--- src/rtl/ex_mem_stage_pkg.sv ---
// Shared definitions for the EX/MEM pipeline register: default datapath
// width and the funct3 encodings of the conditional branches.
package ex_mem_stage_pkg;

  localparam int N_DEFAULT = 32;

  typedef enum logic [2:0] {
    F3_BEQ  = 3'b000,
    F3_BNE  = 3'b001,
    F3_BLT  = 3'b100,
    F3_BGE  = 3'b101,
    F3_BLTU = 3'b110,
    F3_BGEU = 3'b111
  } br_funct3_e;

endpackage

--- src/rtl/ex_mem_stage_branch_cond.sv ---
// Combinational branch decision from funct3 and the subtract flags.
// Carry follows the "C=1 means no borrow" convention, so BGEU is taken on C.
// The two unused funct3 codes (010/011) never take.
module branch_cond
  import ex_mem_stage_pkg::*;
(
  input  logic [2:0] funct3,
  input  logic       zflag,
  input  logic       cflag,
  input  logic       vflag,
  input  logic       sflag,
  output logic       taken
);

  // Decode funct3 into a flag test.
  always_comb begin
    taken = 1'b0;
    case (funct3)
      F3_BEQ:  taken = zflag;
      F3_BNE:  taken = ~zflag;
      F3_BLT:  taken = sflag ^ vflag;
      F3_BGE:  taken = ~(sflag ^ vflag);
      F3_BLTU: taken = ~cflag;
      F3_BGEU: taken = cflag;
      default: taken = 1'b0;
    endcase
  end

endmodule

--- src/rtl/ex_mem_stage.sv ---
// EX/MEM pipeline register with branch resolution.
// Priority per edge: rst > flush > stall > load. Flush clears valid and the
// control bits but keeps the data fields. Branch resolution and the taken
// branch counter exist only when EX_MEM_BRANCH_RESOLVE_EN is defined;
// otherwise both outputs are tied to zero and the flags are ignored.
module ex_mem_stage
  import ex_mem_stage_pkg::*;
#(
  parameter int n = N_DEFAULT
) (
  input  logic         clk,
  input  logic         rst,
  input  logic         stall,
  input  logic         flush,
  input  logic         ex_valid,
  input  logic [n-1:0] ex_alu_out,
  input  logic         ex_zflag,
  input  logic         ex_cflag,
  input  logic         ex_vflag,
  input  logic         ex_sflag,
  input  logic [n-1:0] ex_rs2_data,
  input  logic [4:0]   ex_rd,
  input  logic         ex_reg_write,
  input  logic         ex_mem_read,
  input  logic         ex_mem_write,
  input  logic         ex_branch,
  input  logic [2:0]   ex_funct3,
  input  logic [n-1:0] ex_pc_target,
  output logic         mem_valid,
  output logic         mem_reg_write,
  output logic         mem_mem_read,
  output logic         mem_mem_write,
  output logic [n-1:0] mem_alu_out,
  output logic [n-1:0] mem_rs2_data,
  output logic [n-1:0] mem_pc_target,
  output logic [4:0]   mem_rd,
  output logic [2:0]   mem_funct3,
  output logic         mem_branch_taken,
  output logic [31:0]  taken_count
);

  // Pipeline register for valid, control and data fields.
  always_ff @(posedge clk) begin
    if (rst) begin
      mem_valid     <= 1'b0;
      mem_reg_write <= 1'b0;
      mem_mem_read  <= 1'b0;
      mem_mem_write <= 1'b0;
      mem_alu_out   <= '0;
      mem_rs2_data  <= '0;
      mem_pc_target <= '0;
      mem_rd        <= '0;
      mem_funct3    <= '0;
    end else if (flush) begin
      mem_valid     <= 1'b0;
      mem_reg_write <= 1'b0;
      mem_mem_read  <= 1'b0;
      mem_mem_write <= 1'b0;
    end else if (!stall) begin
      mem_valid     <= ex_valid;
      mem_reg_write <= ex_reg_write & ex_valid;
      mem_mem_read  <= ex_mem_read & ex_valid;
      mem_mem_write <= ex_mem_write & ex_valid;
      mem_alu_out   <= ex_alu_out;
      mem_rs2_data  <= ex_rs2_data;
      mem_pc_target <= ex_pc_target;
      mem_rd        <= ex_rd;
      mem_funct3    <= ex_funct3;
    end
  end

`ifdef EX_MEM_BRANCH_RESOLVE_EN
  logic cond_taken;
  logic load_taken;

  branch_cond u_branch_cond (
    .funct3 (ex_funct3),
    .zflag  (ex_zflag),
    .cflag  (ex_cflag),
    .vflag  (ex_vflag),
    .sflag  (ex_sflag),
    .taken  (cond_taken)
  );

  assign load_taken = ex_valid & ex_branch & cond_taken;

  // Registered branch decision and a wrapping count of taken branches.
  always_ff @(posedge clk) begin
    if (rst) begin
      mem_branch_taken <= 1'b0;
      taken_count      <= '0;
    end else if (flush) begin
      mem_branch_taken <= 1'b0;
    end else if (!stall) begin
      mem_branch_taken <= load_taken;
      if (load_taken) taken_count <= taken_count + 32'd1;
    end
  end
`else
  logic unused_branch_inputs;

  assign unused_branch_inputs = ^{ex_zflag, ex_cflag, ex_vflag, ex_sflag, ex_branch};
  assign mem_branch_taken     = 1'b0;
  assign taken_count          = '0;
`endif

endmodule

--- config.mk ---
export PLATFORM = asap7
export DESIGN_NAME = ex_mem_stage
export DESIGN_NICKNAME = d
export VERILOG_FILES = /design/src/rtl/ex_mem_stage_pkg.sv /design/src/rtl/ex_mem_stage_branch_cond.sv /design/src/rtl/ex_mem_stage.sv
export SDC_FILE = /design/constraint.sdc
export NUM_CORES = 1
export LEC_CHECK = 0
export BUFFER_PORTS_ARGS = -buffer_cell BUFx2_ASAP7_75t_R
export CAP_MARGIN = 20
export CORE_ASPECT_RATIO = 0.8
export CORE_MARGIN = 1.5
export CORE_UTILIZATION = 47
export CORNER = TC
export DETAILED_ROUTE_END_ITERATION = 8
export GPL_ROUTABILITY_DRIVEN = 0
export PLACE_DENSITY_LB_ADDON = 0.12
export SKIP_LAST_GASP = 1
export SYNTH_ARGS = -nofsm -noshare
export SYNTH_HDL_FRONTEND = slang
export SYNTH_SLANG_ARGS = --single-unit
--- constraint.sdc ---
# times in ps, capacitances in fF
create_clock -name clk -period 200 [get_ports clk]
set_input_delay 10 -clock clk [delete_from_list [all_inputs] [get_ports clk]]
set_output_delay 10 -clock clk [all_outputs]
set_load 5 [all_outputs]
--- asap7_excerpts/config.mk ---
# From asap7/config.mk (excerpt)
# A value set with ?= is a default, which the design's own settings replace.
export DONT_USE_CELLS          = *x1p*_ASAP7* *xp*_ASAP7*
export DONT_USE_CELLS          += SDF* ICG*
export IO_PLACER_H             ?= M4
export IO_PLACER_V             ?= M5
export PLACE_DENSITY ?= 0.60
export MIN_ROUTING_LAYER       ?= M2
export MIN_CLK_ROUTING_LAYER   ?= M4
export MAX_ROUTING_LAYER       ?= M7
--- asap7_excerpts/tech.lef ---
# From asap7/lef/asap7_tech_1x_201209.lef (excerpt)
LAYER M1
  TYPE ROUTING ;
  DIRECTION VERTICAL ;
  PITCH 0.036 ;
  WIDTH 0.018 ;
END M1
LAYER M2
  TYPE ROUTING ;
  DIRECTION HORIZONTAL ;
  WIDTH 0.018 ;
  PITCH 0.045 0.036 ;
END M2
LAYER M3
  TYPE ROUTING ;
  DIRECTION VERTICAL ;
  PITCH 0.036 ;
  WIDTH 0.018 ;
END M3
LAYER M4
  TYPE ROUTING ;
  DIRECTION HORIZONTAL ;
  PITCH 0.048 ;
  WIDTH 0.024 ;
END M4
LAYER M5
  TYPE ROUTING ;
  DIRECTION VERTICAL ;
  PITCH 0.048 ;
  WIDTH 0.024 ;
END M5
LAYER M6
  TYPE ROUTING ;
  DIRECTION HORIZONTAL ;
  PITCH 0.064 ;
  WIDTH 0.032 ;
END M6
LAYER M7
  TYPE ROUTING ;
  DIRECTION VERTICAL ;
  PITCH 0.064 ;
  WIDTH 0.032 ;
  TYPE ROUTING ;
  DIRECTION VERTICAL ;
END M7
# From asap7/lef/asap7sc7p5t_28_R_1x_220121a.lef (excerpt)
SITE asap7sc7p5t
  CLASS CORE ;
  SIZE 0.054 BY 0.270 ;
END asap7sc7p5t
--- asap7_excerpts/setRC.tcl ---
# From asap7/setRC.tcl (excerpt)
# Resistance in kohm and capacitance in fF, per um of wire. Final timing uses extracted values instead.
set_layer_rc -layer M2 -resistance 4.62311E-02 -capacitance 1.84542E-01
set_layer_rc -layer M3 -resistance 3.63251E-02 -capacitance 1.53955E-01
set_layer_rc -layer M4 -resistance 2.03083E-02 -capacitance 1.89434E-01
set_layer_rc -layer M5 -resistance 1.93005E-02 -capacitance 1.71593E-01
set_layer_rc -layer M6 -resistance 1.18619E-02 -capacitance 1.76146E-01
set_layer_rc -layer M7 -resistance 1.25311E-02 -capacitance 1.47030E-01
set_wire_rc -signal -resistance 3.23151E-02 -capacitance 1.73323E-01
set_wire_rc -clock -resistance 5.13971E-02 -capacitance 1.44549E-01
--- asap7_excerpts/cells.lib ---
/* An excerpt, not the whole library; the values are those that the flow read. It holds, for a
   selection of cell families, the type with the most instances after synthesis of run 1. It also
   covers part of the worst setup path after layout of run 1. Some of that path's arcs have their
   delay table, in full. All files have the units and conditions of the first. Everything else is
   left out. */
/* asap7/lib/NLDM/asap7sc7p5t_INVBUF_RVT_TT_nldm_220122.lib.gz */
library (asap7sc7p5t_INVBUF_RVT_TT_nldm_211120) {
  delay_model : table_lookup;
  capacitive_load_unit (1,ff);
  leakage_power_unit : "1pW";
  time_unit : "1ps";
  voltage_unit : "1V";
  nom_temperature : 25;
  nom_voltage : 0.7;
  operating_conditions (PVT_0P7V_25C) {
    process : 1;
    temperature : 25;
    voltage : 0.7;
  }
  lu_table_template (delay_template_7x7_x1) {
    variable_1 : input_net_transition;
    variable_2 : total_output_net_capacitance;
  }
  cell (BUFx2_ASAP7_75t_R) {
    area : 0.0729;
    leakage_power () {
      value : 136.426;
    }
    pin (Y) {
      direction : output;
      function : "A";
      timing () {
        related_pin : "A";
        timing_sense : positive_unate;
        timing_type : combinational;
        cell_rise (delay_template_7x7_x1) {
          index_1 ("5, 10, 20, 40, 80, 160, 320");
          index_2 ("1.44, 2.88, 5.76, 11.52, 23.04, 46.08, 92.16");
          values ( \
            "17.1391, 20.4947, 26.5415, 38.1179, 60.9729, 106.576, 197.685", \
            "18.9382, 22.2233, 28.3809, 39.8884, 62.7182, 108.327, 199.436", \
            "22.2077, 25.515, 31.5351, 43.0399, 65.9169, 111.526, 202.637", \
            "27.6291, 31.04, 37.1229, 48.6769, 71.4952, 117.088, 208.215", \
            "34.9755, 38.488, 44.615, 56.2311, 79.1033, 124.755, 215.846", \
            "44.65, 48.4698, 54.6971, 66.3408, 89.2373, 135.164, 226.117", \
            "56.8816, 61.3067, 67.9985, 79.7046, 102.412, 148.057, 239.265" \
          );
        }
      }
    }
    pin (A) {
      direction : input;
      capacitance : 0.534279;
    }
  }
  cell (INVx1_ASAP7_75t_R) {
    area : 0.04374;
    leakage_power () {
      value : 51.1588;
    }
    pin (Y) {
      direction : output;
      function : "!A";
      timing () {
        related_pin : "A";
        timing_sense : negative_unate;
        timing_type : combinational;
        cell_rise (delay_template_7x7_x1) {
          index_1 ("5, 10, 20, 40, 80, 160, 320");
          index_2 ("0.72, 1.44, 2.88, 5.76, 11.52, 23.04, 46.08");
          values ( \
            "6.90715, 9.84125, 15.5755, 26.9756, 49.6911, 95.0852, 185.841", \
            "8.69936, 11.6159, 17.3129, 28.738, 51.4415, 96.774, 187.526", \
            "11.5932, 15.2686, 21.1646, 32.4575, 55.0418, 100.506, 191.151", \
            "15.6899, 20.6986, 28.2361, 39.9619, 62.513, 107.798, 198.791", \
            "21.0838, 28.1233, 38.7407, 54.3196, 77.9532, 123.03, 213.516", \
            "28.5652, 38.3047, 53.061, 74.7708, 106.1, 154.007, 243.749", \
            "38.8422, 52.0426, 72.259, 102.852, 146.785, 210.057, 305.864" \
          );
        }
      }
    }
    pin (A) {
      direction : input;
      capacitance : 0.619928;
    }
  }
}
/* asap7/lib/NLDM/asap7sc7p5t_OA_RVT_TT_nldm_211120.lib.gz */
library (asap7sc7p5t_OA_RVT_TT_nldm_211120) {
  cell (OA211x2_ASAP7_75t_R) {
    area : 0.11664;
    leakage_power () {
      value : 158.446;
    }
    pin (Y) {
      direction : output;
      function : "(A1 * B * C) + (A2 * B * C)";
    }
    pin (A1) {
      direction : input;
      capacitance : 0.488092;
    }
    pin (A2) {
      direction : input;
      capacitance : 0.516908;
    }
    pin (B) {
      direction : input;
      capacitance : 0.393812;
    }
    pin (C) {
      direction : input;
      capacitance : 0.404454;
    }
  }
}
/* asap7/lib/NLDM/asap7sc7p5t_SEQ_RVT_TT_nldm_220123.lib */
library (asap7sc7p5t_SEQ_RVT_TT_nldm_220123) {
  lu_table_template (delay_template_7x7) {
    variable_1 : input_net_transition;
    variable_2 : total_output_net_capacitance;
  }
  cell (DFFHQNx1_ASAP7_75t_R) {
    area : 0.2916;
    leakage_power () {
      value : 229.737;
    }
    pin (QN) {
      direction : output;
      function : "IQN";
      timing () {
        related_pin : "CLK";
        timing_sense : non_unate;
        timing_type : rising_edge;
        cell_fall (delay_template_7x7) {
          index_1 ("5, 10, 20, 40, 80, 160, 320");
          index_2 ("0.72, 1.44, 2.88, 5.76, 11.52, 23.04, 46.08");
          values ( \
            "45.3965, 50.6291, 58.9449, 71.3712, 92.0028, 130.155, 205.035", \
            "47.1353, 52.3665, 60.6831, 73.1098, 93.7363, 131.906, 206.78", \
            "50.4067, 55.6394, 63.9543, 76.3841, 97.0178, 135.181, 210.049", \
            "56.0443, 61.2689, 69.5821, 82.014, 102.663, 140.816, 215.688", \
            "63.7522, 69.0054, 77.3232, 89.7627, 110.403, 148.556, 223.446", \
            "74.2208, 79.4393, 87.7537, 100.194, 120.85, 159.017, 233.905", \
            "88.24, 93.4425, 101.744, 114.199, 134.848, 173.039, 247.907" \
          );
        }
      }
    }
    pin (CLK) {
      direction : input;
      capacitance : 0.474736;
    }
    pin (D) {
      direction : input;
      capacitance : 0.558822;
    }
    ff (IQN,IQNN) {
      clocked_on : "CLK";
      next_state : "!D";
    }
  }
}
/* asap7/lib/NLDM/asap7sc7p5t_SIMPLE_RVT_TT_nldm_211120.lib.gz */
library (asap7sc7p5t_SIMPLE_RVT_TT_nldm_211120) {
  cell (NAND2x1_ASAP7_75t_R) {
    area : 0.08748;
    leakage_power () {
      value : 91.2355;
    }
    pin (Y) {
      direction : output;
      function : "(!A) + (!B)";
    }
    pin (A) {
      direction : input;
      capacitance : 0.990183;
    }
    pin (B) {
      direction : input;
      capacitance : 0.990331;
    }
  }
}
# After elaboration in Yosys (flattened, before gate mapping)
# Index checks and enable logic that the tools add are counted.
[classes]
addsub = 0
multipliers = 0
div_mod_pow = 0
order_cmp = 0
eq_ne = 0
shift = 0
n_mux = 0
n_bitwise = 5
reduce_logical = 2
[ops]
columns = ["operator", "n"]
rows = [
  ["$and 1x1->1", 3],
  ["$not 1->1", 2],
  ["$reduce_and 2->1", 1],
  ["$reduce_or 2->1", 1],
]
[word_totals]
reg_bits = 108
latchBits = 0
mem_bits_rw = 0
mem_bits_ro = 0
out_inout_bits = 141
wordCells = 16
memories = 0

# Depth between registers and ports, before layout
# Gate-level depths: netlist of run 1.
[depth]
depth_word = 2
ltp_mapped = 6

# Least setup slack after synthesis of run 1
# No wires, ideal clock.
[synth_timing]
path_type = "in2reg"
start = "input flush"
end = "register mem_alu_out[0]"
setup_ps = 20.1
t_arrival_ps = 130.0
setup_slack_ps = 49.9
cell_stages = 6
cell_sequence = "OR2x6 BUFx12f BUFx12f BUFx12f NAND2x1 OA211x2"
[synth_between]
elab_chain_len = 2
[synth_rtl]
columns = ["element", "line", "rtl"]
rows = [
  ["start: declaration", "ex_mem_stage.sv:14", "input logic flush,"],
  ["$not 1->1 (no line)", "n/a", ""],
  ["$reduce_and 2->1 (no line)", "n/a", ""],
  ["end signal: assignment", "ex_mem_stage.sv:64", "mem_alu_out <= ex_alu_out;"],
  ["end: declaration", "ex_mem_stage.sv:33", "output logic [n-1:0] mem_alu_out,"],
]
# No other way between the ends.
# A chain may end at the register's enable or synchronous reset.

# Final worst setup path of run 1
[layout_timing]
start = "register mem_rs2_data[17]"
end = "output mem_rs2_data[17]"
[layout_lines]
columns = ["element", "line", "rtl"]
rows = [
  ["start: declaration", "ex_mem_stage.sv:34", "output logic [n-1:0] mem_rs2_data,"],
  ["start signal: assignment", "ex_mem_stage.sv:65", "mem_rs2_data <= ex_rs2_data;"],
]
# No word-level cell between the ends.

# Cells and area after synthesis of run 1, for the excerpt's cell types
[synth_cell_usage]
columns = ["lib_cell", "n", "area_um2"]
rows = [
  ["INVx1", 110, 4.811],
  ["DFFHQNx1", 108, 31.493],
  ["OA211x2", 105, 12.247],
  ["NAND2x1", 104, 9.098],
  ["BUFx2", 44, 3.208],
  ["types not in the excerpt (9)", 36, 4.112],
  ["all cells", 507, 64.968],
]

# Cell delays on the worst setup path of the routed design of run 1
# Loads are pin plus wire capacitance. Wire resistance can move a delay away from a plain table lookup.
[layout_path_start]
path_type = "reg2out"
launch_clk_at_ps = 68.0
[layout_arcs]
columns = ["lib_cell", "pins", "edges", "input_wire_delay_ps", "input_transition_ps", "load_fF", "arc_delay_ps", "t_out_ps"]
rows = [
  ["DFFHQNx1", "CLK -> QN", "rise -> fall", 0.0, 31.4, 2.10, 62.6, 130.5],
  ["INVx1", "A -> Y", "fall -> rise", 0.3, 30.3, 1.19, 16.5, 147.3],
  ["BUFx2", "A -> Y", "rise -> rise", 0.2, 18.7, 5.39, 30.0, 177.5],
]
[layout_capture]
t_arrival_ps = 178.2
t_required_ps = 190.0
setup_slack_ps = 11.8

==> results.json, run 1 <==
{
  "status": "finished clean",
  "ys_ff_latch": 108,
  "track_usage": 0.0936,
  "yosysWarnings": 1,
  "start_util": 0.483,
  "yosysSeqAreaShare": 0.485,
  "m3WireLength_um": 921,
  "placed_area_um2": 79.9,
  "cts_root_buf": "BUFx4",
  "clk_latency_ps": 67,
  "peakVddDrop_mv": 5.60,
  "start_kind": "flip-flop",
  "yosys.area.top_type": "DFFHQNx1",
  "grt_pass1_wl_mm": 2.64,
  "synth.top_cell.area_share": 0.485,
  "cts_tree": "done",
  "drive_above_1_share": 0.639,
  "hold_viol_final": 0,
  "clkTransAtPathRegs_ps": 31,
  "syn_area_per_cell_um2": 0.128,
  "final_cell_area_um2": 102,
  "nets": 1106,
  "setup_ws_ps": 11.8,
  "max_cap_viol_count": 0,
  "fin_crit_sh": 0.941,
  "period_needed_ps": 188,
  "m4_wirelength_um": 247,
  "fillers": 585,
  "rsz0062_at_grt": "false",
  "wl_m2_um": 621,
  "powerDensity_nw_per_um2": 14700,
  "io_buffers": 219,
  "num_io_pins": 258,
  "finClkSkew_ps": 0,
  "core_area_um2": 135,
  "finalMaxSlewViolations": 0,
  "fin_setup_tns_ps": 0,
  "end_kind": "output port",
  "grt_max_degree": 59,
  "area_delta_synth_final_pct": 56.5,
  "overflow": 0,
  "cts_resized": 0,
  "chipWidth_um": 16.1,
  "hold_path_class": "in -> reg",
  "post_drt_wl_per_cell_um": 1.81,
  "die_area_um2": 218,
  "synth_cells": 507,
  "die_height_um": 13.5,
  "most-common-layout-cells": "494 x BUFx2, 109 x INVx1, 108 x DFFHQNx1",
  "worst_ep_arrival_time_ps": 178,
  "maxSlewHeadroom": 0.685,
  "syn_area_um2": 65.0,
  "highest_layer": "M5",
  "vias": 6210,
  "postCtsSetupBuffers": 0,
  "synth_area_leaders": "DFFHQNx1 48%, OA211x2 19%, NAND2x1 14%",
  "ant_nets": 0,
  "drtIter0Drc": 209,
  "dr.pass1.iters": 4,
  "cts_hold_buf": 160,
  "place_ws_ps": 17.4,
  "routed_wl_mm": 1.93,
  "post-dp-hpwl_mm": 1.20,
  "cp.required_ps": 190,
  "fmax_mhz": 5310,
  "yosysUniqueCellTypes": 14,
  "r2r_start": "mem_mem_read",
  "final_common_cell": "BUFx2",
  "htree_levels": 3,
  "grt_pass1_vias": 5665,
  "cts.sinks": 108,
  "fp-row-count": 38,
  "finalSetupViolations": 0,
  "startpoint": "mem_rs2_data[17]",
  "tightest_slew_ps": 101,
  "leakagePower_nw": 88.9,
  "hp-start": "ex_rs2_data[21]",
  "cts_buffer_depth": 2,
  "crit_type": "reg -> out",
  "drc_errors": 0,
  "path_max_fanout": 2,
  "viasPerCell": 5.81,
  "numCtsBuffers": 9,
  "num_antenna_cells": 0
}
-- registers in the layout (all words and copies together), names as in the netlist --
name           flops
mem_rd             5
mem_funct3         3
mem_alu_out       32
mem_mem_write      1
mem_reg_write      1
mem_rs2_data      32
mem_valid          1
mem_mem_read       1
mem_pc_target     32
-- Yosys cell counts --
| cell type | number |
|---|---|
| INVx1 | 110 |
| DFFHQNx1 | 108 |
| OA211x2 | 105 |
| NAND2x1 | 104 |
| BUFx2 | 44 |
| BUFx3 | 18 |
| BUFx12f | 5 |
| AND2x2 | 3 |
| AND3x1 | 3 |
| OA21x2 | 3 |
| NOR2x1 | 1 |
| OR2x2 | 1 |
| OR2x6 | 1 |
| TIELOx1 | 1 |
-- path summary, 6_finish.rpt --
path	end	slack, ps	cells after the start
max	mem_rs2_data[17]	12	2
min	mem_rs2_data[21]	5	4
max reg2reg	mem_mem_read	65	4
min reg2reg	mem_rs2_data[29]	82	2
-- critical path: stages (launching register included) --
cell and delay [ps]:
DFFHQNx1 63, INVx1 16, BUFx2 30
-- report_power, final --
part           leakage, nW  internal (mW)  switching [mW]  total, mW
clock network         2.33          0.158           0.207      0.365
registers             24.3          0.684          0.0299      0.713
logic                 62.3          0.201           0.211      0.412
total                 88.9           1.04           0.447       1.49
-- layer usage --
layer,global-route usage,vias to the layer above
M4,0.0568,157
M7,0,-
M3,0.178,459
M6,0,0
M2,0.185,3103
M1,-,2491
M5,0.0411,0
-- stage by stage --
step	util	hold WS [ps]	total power [mW]	std cells
after detailed placement	0.593	45.9	1.06	779
after global routing	0.755	-0.405	1.53	1068
final	0.755	4.93	1.49	1068
after floorplan	-	27.1	0.977	539
after global placement	0.593	45.7	1.05	779
after CTS	0.693	-31.1	1.45	953
-- cell type report --
class,instances,area (um^2),share of cell area
Timing Repair Buffer,506,37.4,0.368
Sequential cell,108,31.5,0.310
Multi-Input combinational cell,221,22.5,0.222
Inverter,110,4.83,0.0475
Tap cell,76,2.22,0.0218
Clock buffer,11,1.56,0.0153
Tie cell,33,1.44,0.0142
Clock inverter,3,0.219,0.00215
-- kinds of logic after synthesis --
family,Yosys count,synth area share
compound gates,108,0.193
buf+inv,177,0.168
flops,108,0.485
other cells,1,0.000673
simple gates,113,0.154
Note: power is estimated with default switching activity, not from simulation.
==> run 2: changes to the inputs <==
==> constraint.sdc (replaced) <==
# times in ps, capacitances in fF
create_clock -name clk -period 200 [get_ports clk]
set_input_delay 20 -clock clk [delete_from_list [all_inputs] [get_ports clk]]
set_output_delay 20 -clock clk [all_outputs]
set_load 5 [all_outputs]
==> results.json, run 2 (synthesized netlist as in run 1, its figures left out) <==
{
  "overflow": 0,
  "most-common-layout-cells": "438 x BUFx2, 109 x INVx1, 108 x DFFHQNx1",
  "final_common_cell": "BUFx2",
  "m4_wirelength_um": 226,
  "wl_m2_um": 617,
  "p_total_mw": 1.46,
  "clk_latency_ps": 66,
  "crit_type": "reg -> out",
  "io_buffers": 219,
  "nets": 1057,
  "worst_ep_arrival_time_ps": 172,
  "clkTransAtPathRegs_ps": 29,
  "period_needed_ps": 192,
  "end_kind": "output port",
  "die_area_um2": 218,
  "drtIter0Drc": 163,
  "fin_util": 0.730,
  "cp.required_ps": 180,
  "m3WireLength_um": 798,
  "die_height_um": 13.5,
  "grt_pass1_vias": 5567,
  "ant_nets": 0,
  "max_cap_viol_count": 0,
  "top_regs": "mem_alu_out: 32 flops, mem_pc_target: 32 flops, mem_rs2_data: 32 flops",
  "hold_viol_final": 0,
  "finalMaxSlewViolations": 0,
  "track_usage": 0.0930,
  "status": "finished clean",
  "drc_errors": 0,
  "leakagePower_nw": 86.1,
  "grt_pass1_wl_mm": 2.64,
  "numCtsBuffers": 9,
  "grt_max_degree": 56,
  "chipWidth_um": 16.1,
  "fp-row-count": 38,
  "fillers": 678,
  "tightest_slew_ps": 75.7,
  "routed_wl_mm": 1.78,
  "num_io_pins": 258,
  "start_util": 0.483,
  "dr.pass1.iters": 4,
  "post_drt_wl_per_cell_um": 1.74,
  "viasPerCell": 5.76,
  "post-dp-hpwl_mm": 1.18,
  "peakVddDrop_mv": 6.19,
  "hold_path_class": "in -> reg",
  "vias": 5877,
  "cts.sinks": 108,
  "core_area_um2": 135,
  "start_kind": "flip-flop",
  "path_max_fanout": 2,
  "multiInputGateArea_um2": 22.5,
  "drive_above_1_share": 0.621,
  "fmax_mhz": 5220,
  "finalSetupViolations": 0,
  "maxSlewHeadroom": 0.763,
  "fin_crit_sh": 0.959,
  "finClkSkew_ps": 0,
  "num_antenna_cells": 0,
  "htree_levels": 3,
  "cts_buffer_depth": 2,
  "regArea_um2": 31.5,
  "cts_tree": "done",
  "cts_root_buf": "BUFx4",
  "area_delta_synth_final_pct": 51.3,
  "powerDensity_nw_per_um2": 14800
}
-- run 2: changes by cell type in the layout (fill, tap and decap cells not counted), moves of 2 or more --
cell	change
INVx3	-3
BUFx4f	+2
BUFx6f	+2
BUFx2	-56
BUFx3	+7
-- run 2: final timing paths --
check                  start              end  slack (ps)  cells after the start
max          mem_alu_out[30]  mem_alu_out[30]           8                      2
min             ex_reg_write    mem_reg_write           5                      4
max reg2reg    mem_reg_write    mem_reg_write          64                      4
min reg2reg        mem_valid        mem_valid          77                      2
-- run 2: final cells by class --
| class | instances | area share |
|---|---|---|
| multi-input cells | 221 | 0.229 |
| inverters | 110 | 0.0491 |
| flip-flops and latches | 108 | 0.320 |
| tie cells | 33 | 0.0147 |
| well taps | 76 | 0.0225 |
| repair buffers | 457 | 0.347 |
| clock buffers | 15 | 0.0174 |
-- run 2: timing repair --
action,4_1_cts,5_1_grt
setup buffers,0,7
hold endpoints to repair,107,28
gates resized for setup,0,2
setup endpoints to repair,0,9
hold buffers,160,59
-- run 2: stage by stage --
stage	setup TNS [ps]	cells	hold WS (ps)	cell area, um^2	worst slack, ps
final	0	1020	4.51	98.3	8.27
after global routing	-3.03	1020	0.410	98.3	-3.03
after detailed placement	0	779	55.9	80.0	15.9
after global placement	0	779	55.7	80.0	17.1
after floorplan	0	539	37.1	66.4	39.9
after CTS	0	954	-20.0	93.4	6.72
-- run 2: per-layer routing --
layer,up-vias,share of wire,track usage
M7,-,0,0
M6,0,0,0
M5,0,0.076,0.0458
M4,149,0.13,0.0557
M3,424,0.45,0.173
M2,2910,0.35,0.186
M1,2394,-,-
-- run 2: report_power, final --
group	switching, mW	internal (mW)
combinational	0.205	0.191
clock	0.199	0.151
sequential	0.0288	0.684
total	0.433	1.03
-- run 2: worst max-delay path, stage by stage, from the launching register on --
cell      delay [ps]
DFFHQNx1          60
INVx1             15
BUFx2             30
==> run 3: changes to the inputs <==
- CORE_MARGIN: 1.5 -> default
==> results.json, run 3 (synthesized netlist as in run 1, its figures left out) <==
{
  "vias": 6087,
  "clkTransAtPathRegs_ps": 33,
  "regArea_um2": 31.5,
  "routed_wl_mm": 1.72,
  "chipWidth_um": 15.1,
  "setup_ws_ps": 3.01,
  "cp.required_ps": 180,
  "hold_slack_ps": 8.19,
  "grt_max_degree": 60,
  "grt_pass1_wl_mm": 2.50,
  "post-dp-hpwl_mm": 1.09,
  "worst_ep_arrival_time_ps": 177,
  "final_cell_area_um2": 102,
  "final_common_cell": "BUFx2",
  "fillers": 648,
  "start_kind": "flip-flop",
  "core_area_um2": 134,
  "period_needed_ps": 197,
  "drc_errors": 0,
  "cts_tree": "done",
  "leakagePower_nw": 91.9,
  "crit_type": "reg -> out",
  "overflow": 0,
  "viasPerCell": 5.80,
  "htree_levels": 3,
  "peakVddDrop_mv": 6.83,
  "finClkSkew_ps": 0,
  "top_regs": "mem_alu_out: 32 flops, mem_pc_target: 32 flops, mem_rs2_data: 32 flops",
  "fin_setup_tns_ps": 0,
  "fmax_mhz": 5080,
  "io_buffers": 219,
  "drive_above_1_share": 0.632,
  "cts_buffer_depth": 2,
  "num_antenna_cells": 0,
  "finalMaxSlewViolations": 0,
  "drtIter0Drc": 132,
  "area_delta_synth_final_pct": 56.5,
  "post_drt_wl_per_cell_um": 1.64,
  "powerDensity_nw_per_um2": 15500,
  "fin_crit_sh": 0.985,
  "die_height_um": 12.5,
  "finalSetupViolations": 0,
  "cts_root_buf": "BUFx4",
  "fin_util": 0.758,
  "nets": 1086,
  "ant_nets": 0,
  "numCtsBuffers": 9,
  "place_ws_ps": 13.1,
  "rsz0062_at_grt": "true",
  "p_total_mw": 1.58,
  "track_usage": 0.101,
  "placed_area_um2": 79.8,
  "cts.sinks": 108,
  "maxSlewHeadroom": 0.721,
  "status": "finished clean",
  "clk_latency_ps": 68,
  "max_cap_viol_count": 0,
  "dr.pass1.iters": 4,
  "most-common-layout-cells": "438 x BUFx2, 109 x INVx1, 108 x DFFHQNx1",
  "num_io_pins": 258,
  "fp-row-count": 38,
  "end_kind": "output port",
  "path_max_fanout": 2,
  "hold_viol_final": 0,
  "multiInputGateArea_um2": 22.5,
  "grt_pass1_vias": 5710,
  "hold_path_class": "in -> reg",
  "placed_cells": 776,
  "die_area_um2": 190,
  "tightest_slew_ps": 89.4,
  "start_util": 0.485,
  "layoutNonFillerInstCount": 1050
}
-- run 3: final cells by class --
cell class | count | share of cell area
Timing Repair Buffer | 486 | 0.361
Inverter | 110 | 0.0475
Clock inverter | 2 | 0.00172
Tie cell | 33 | 0.0142
Clock buffer | 14 | 0.0228
Multi-Input combinational cell | 221 | 0.222
Tap cell | 76 | 0.0218
Sequential cell | 108 | 0.310
-- run 3: timing repair --
item                                    4_1_cts  5_1_grt
hold endpoints to repair                    108       28
hold buffers                                160       62
resized for setup                             0        3
setup buffers                                 0       36
endpoints found under the setup margin        0       38
-- run 3: per-layer routing --
| metal | wire (um) | track usage | share of wire | vias up |
|---|---|---|---|---|
| M6 | 0 | 0 | 0 | 0 |
| M5 | 136 | 0.0489 | 0.079 | 0 |
| M4 | 223 | 0.0614 | 0.13 | 148 |
| M3 | 820 | 0.192 | 0.48 | 455 |
| M7 | 0 | 0 | 0 | - |
| M1 | - | - | - | 2453 |
| M2 | 544 | 0.199 | 0.32 | 3031 |
-- run 3: final timing paths --
check                                     start              end  slack [ps]  cells past startpoint
worst min register to register        mem_valid        mem_valid          76                      2
worst min-delay path                   ex_valid    mem_mem_write           8                      4
worst max register to register    mem_reg_write    mem_reg_write          65                      4
worst max-delay path            mem_alu_out[28]  mem_alu_out[28]           3                      2
-- run 3: critical path, cell delays in order, from the launching register on --
cell      delay, ps
DFFHQNx1         64
INVx1            15
BUFx2            29
-- run 3: power breakdown --
group	internal (mW)	switching [mW]	leakage [nW]	total (mW)
clock network	0.237	0.217	3.46	0.453
registers	0.683	0.0275	24.3	0.711
logic	0.205	0.210	64.1	0.415
total	1.12	0.454	91.9	1.58
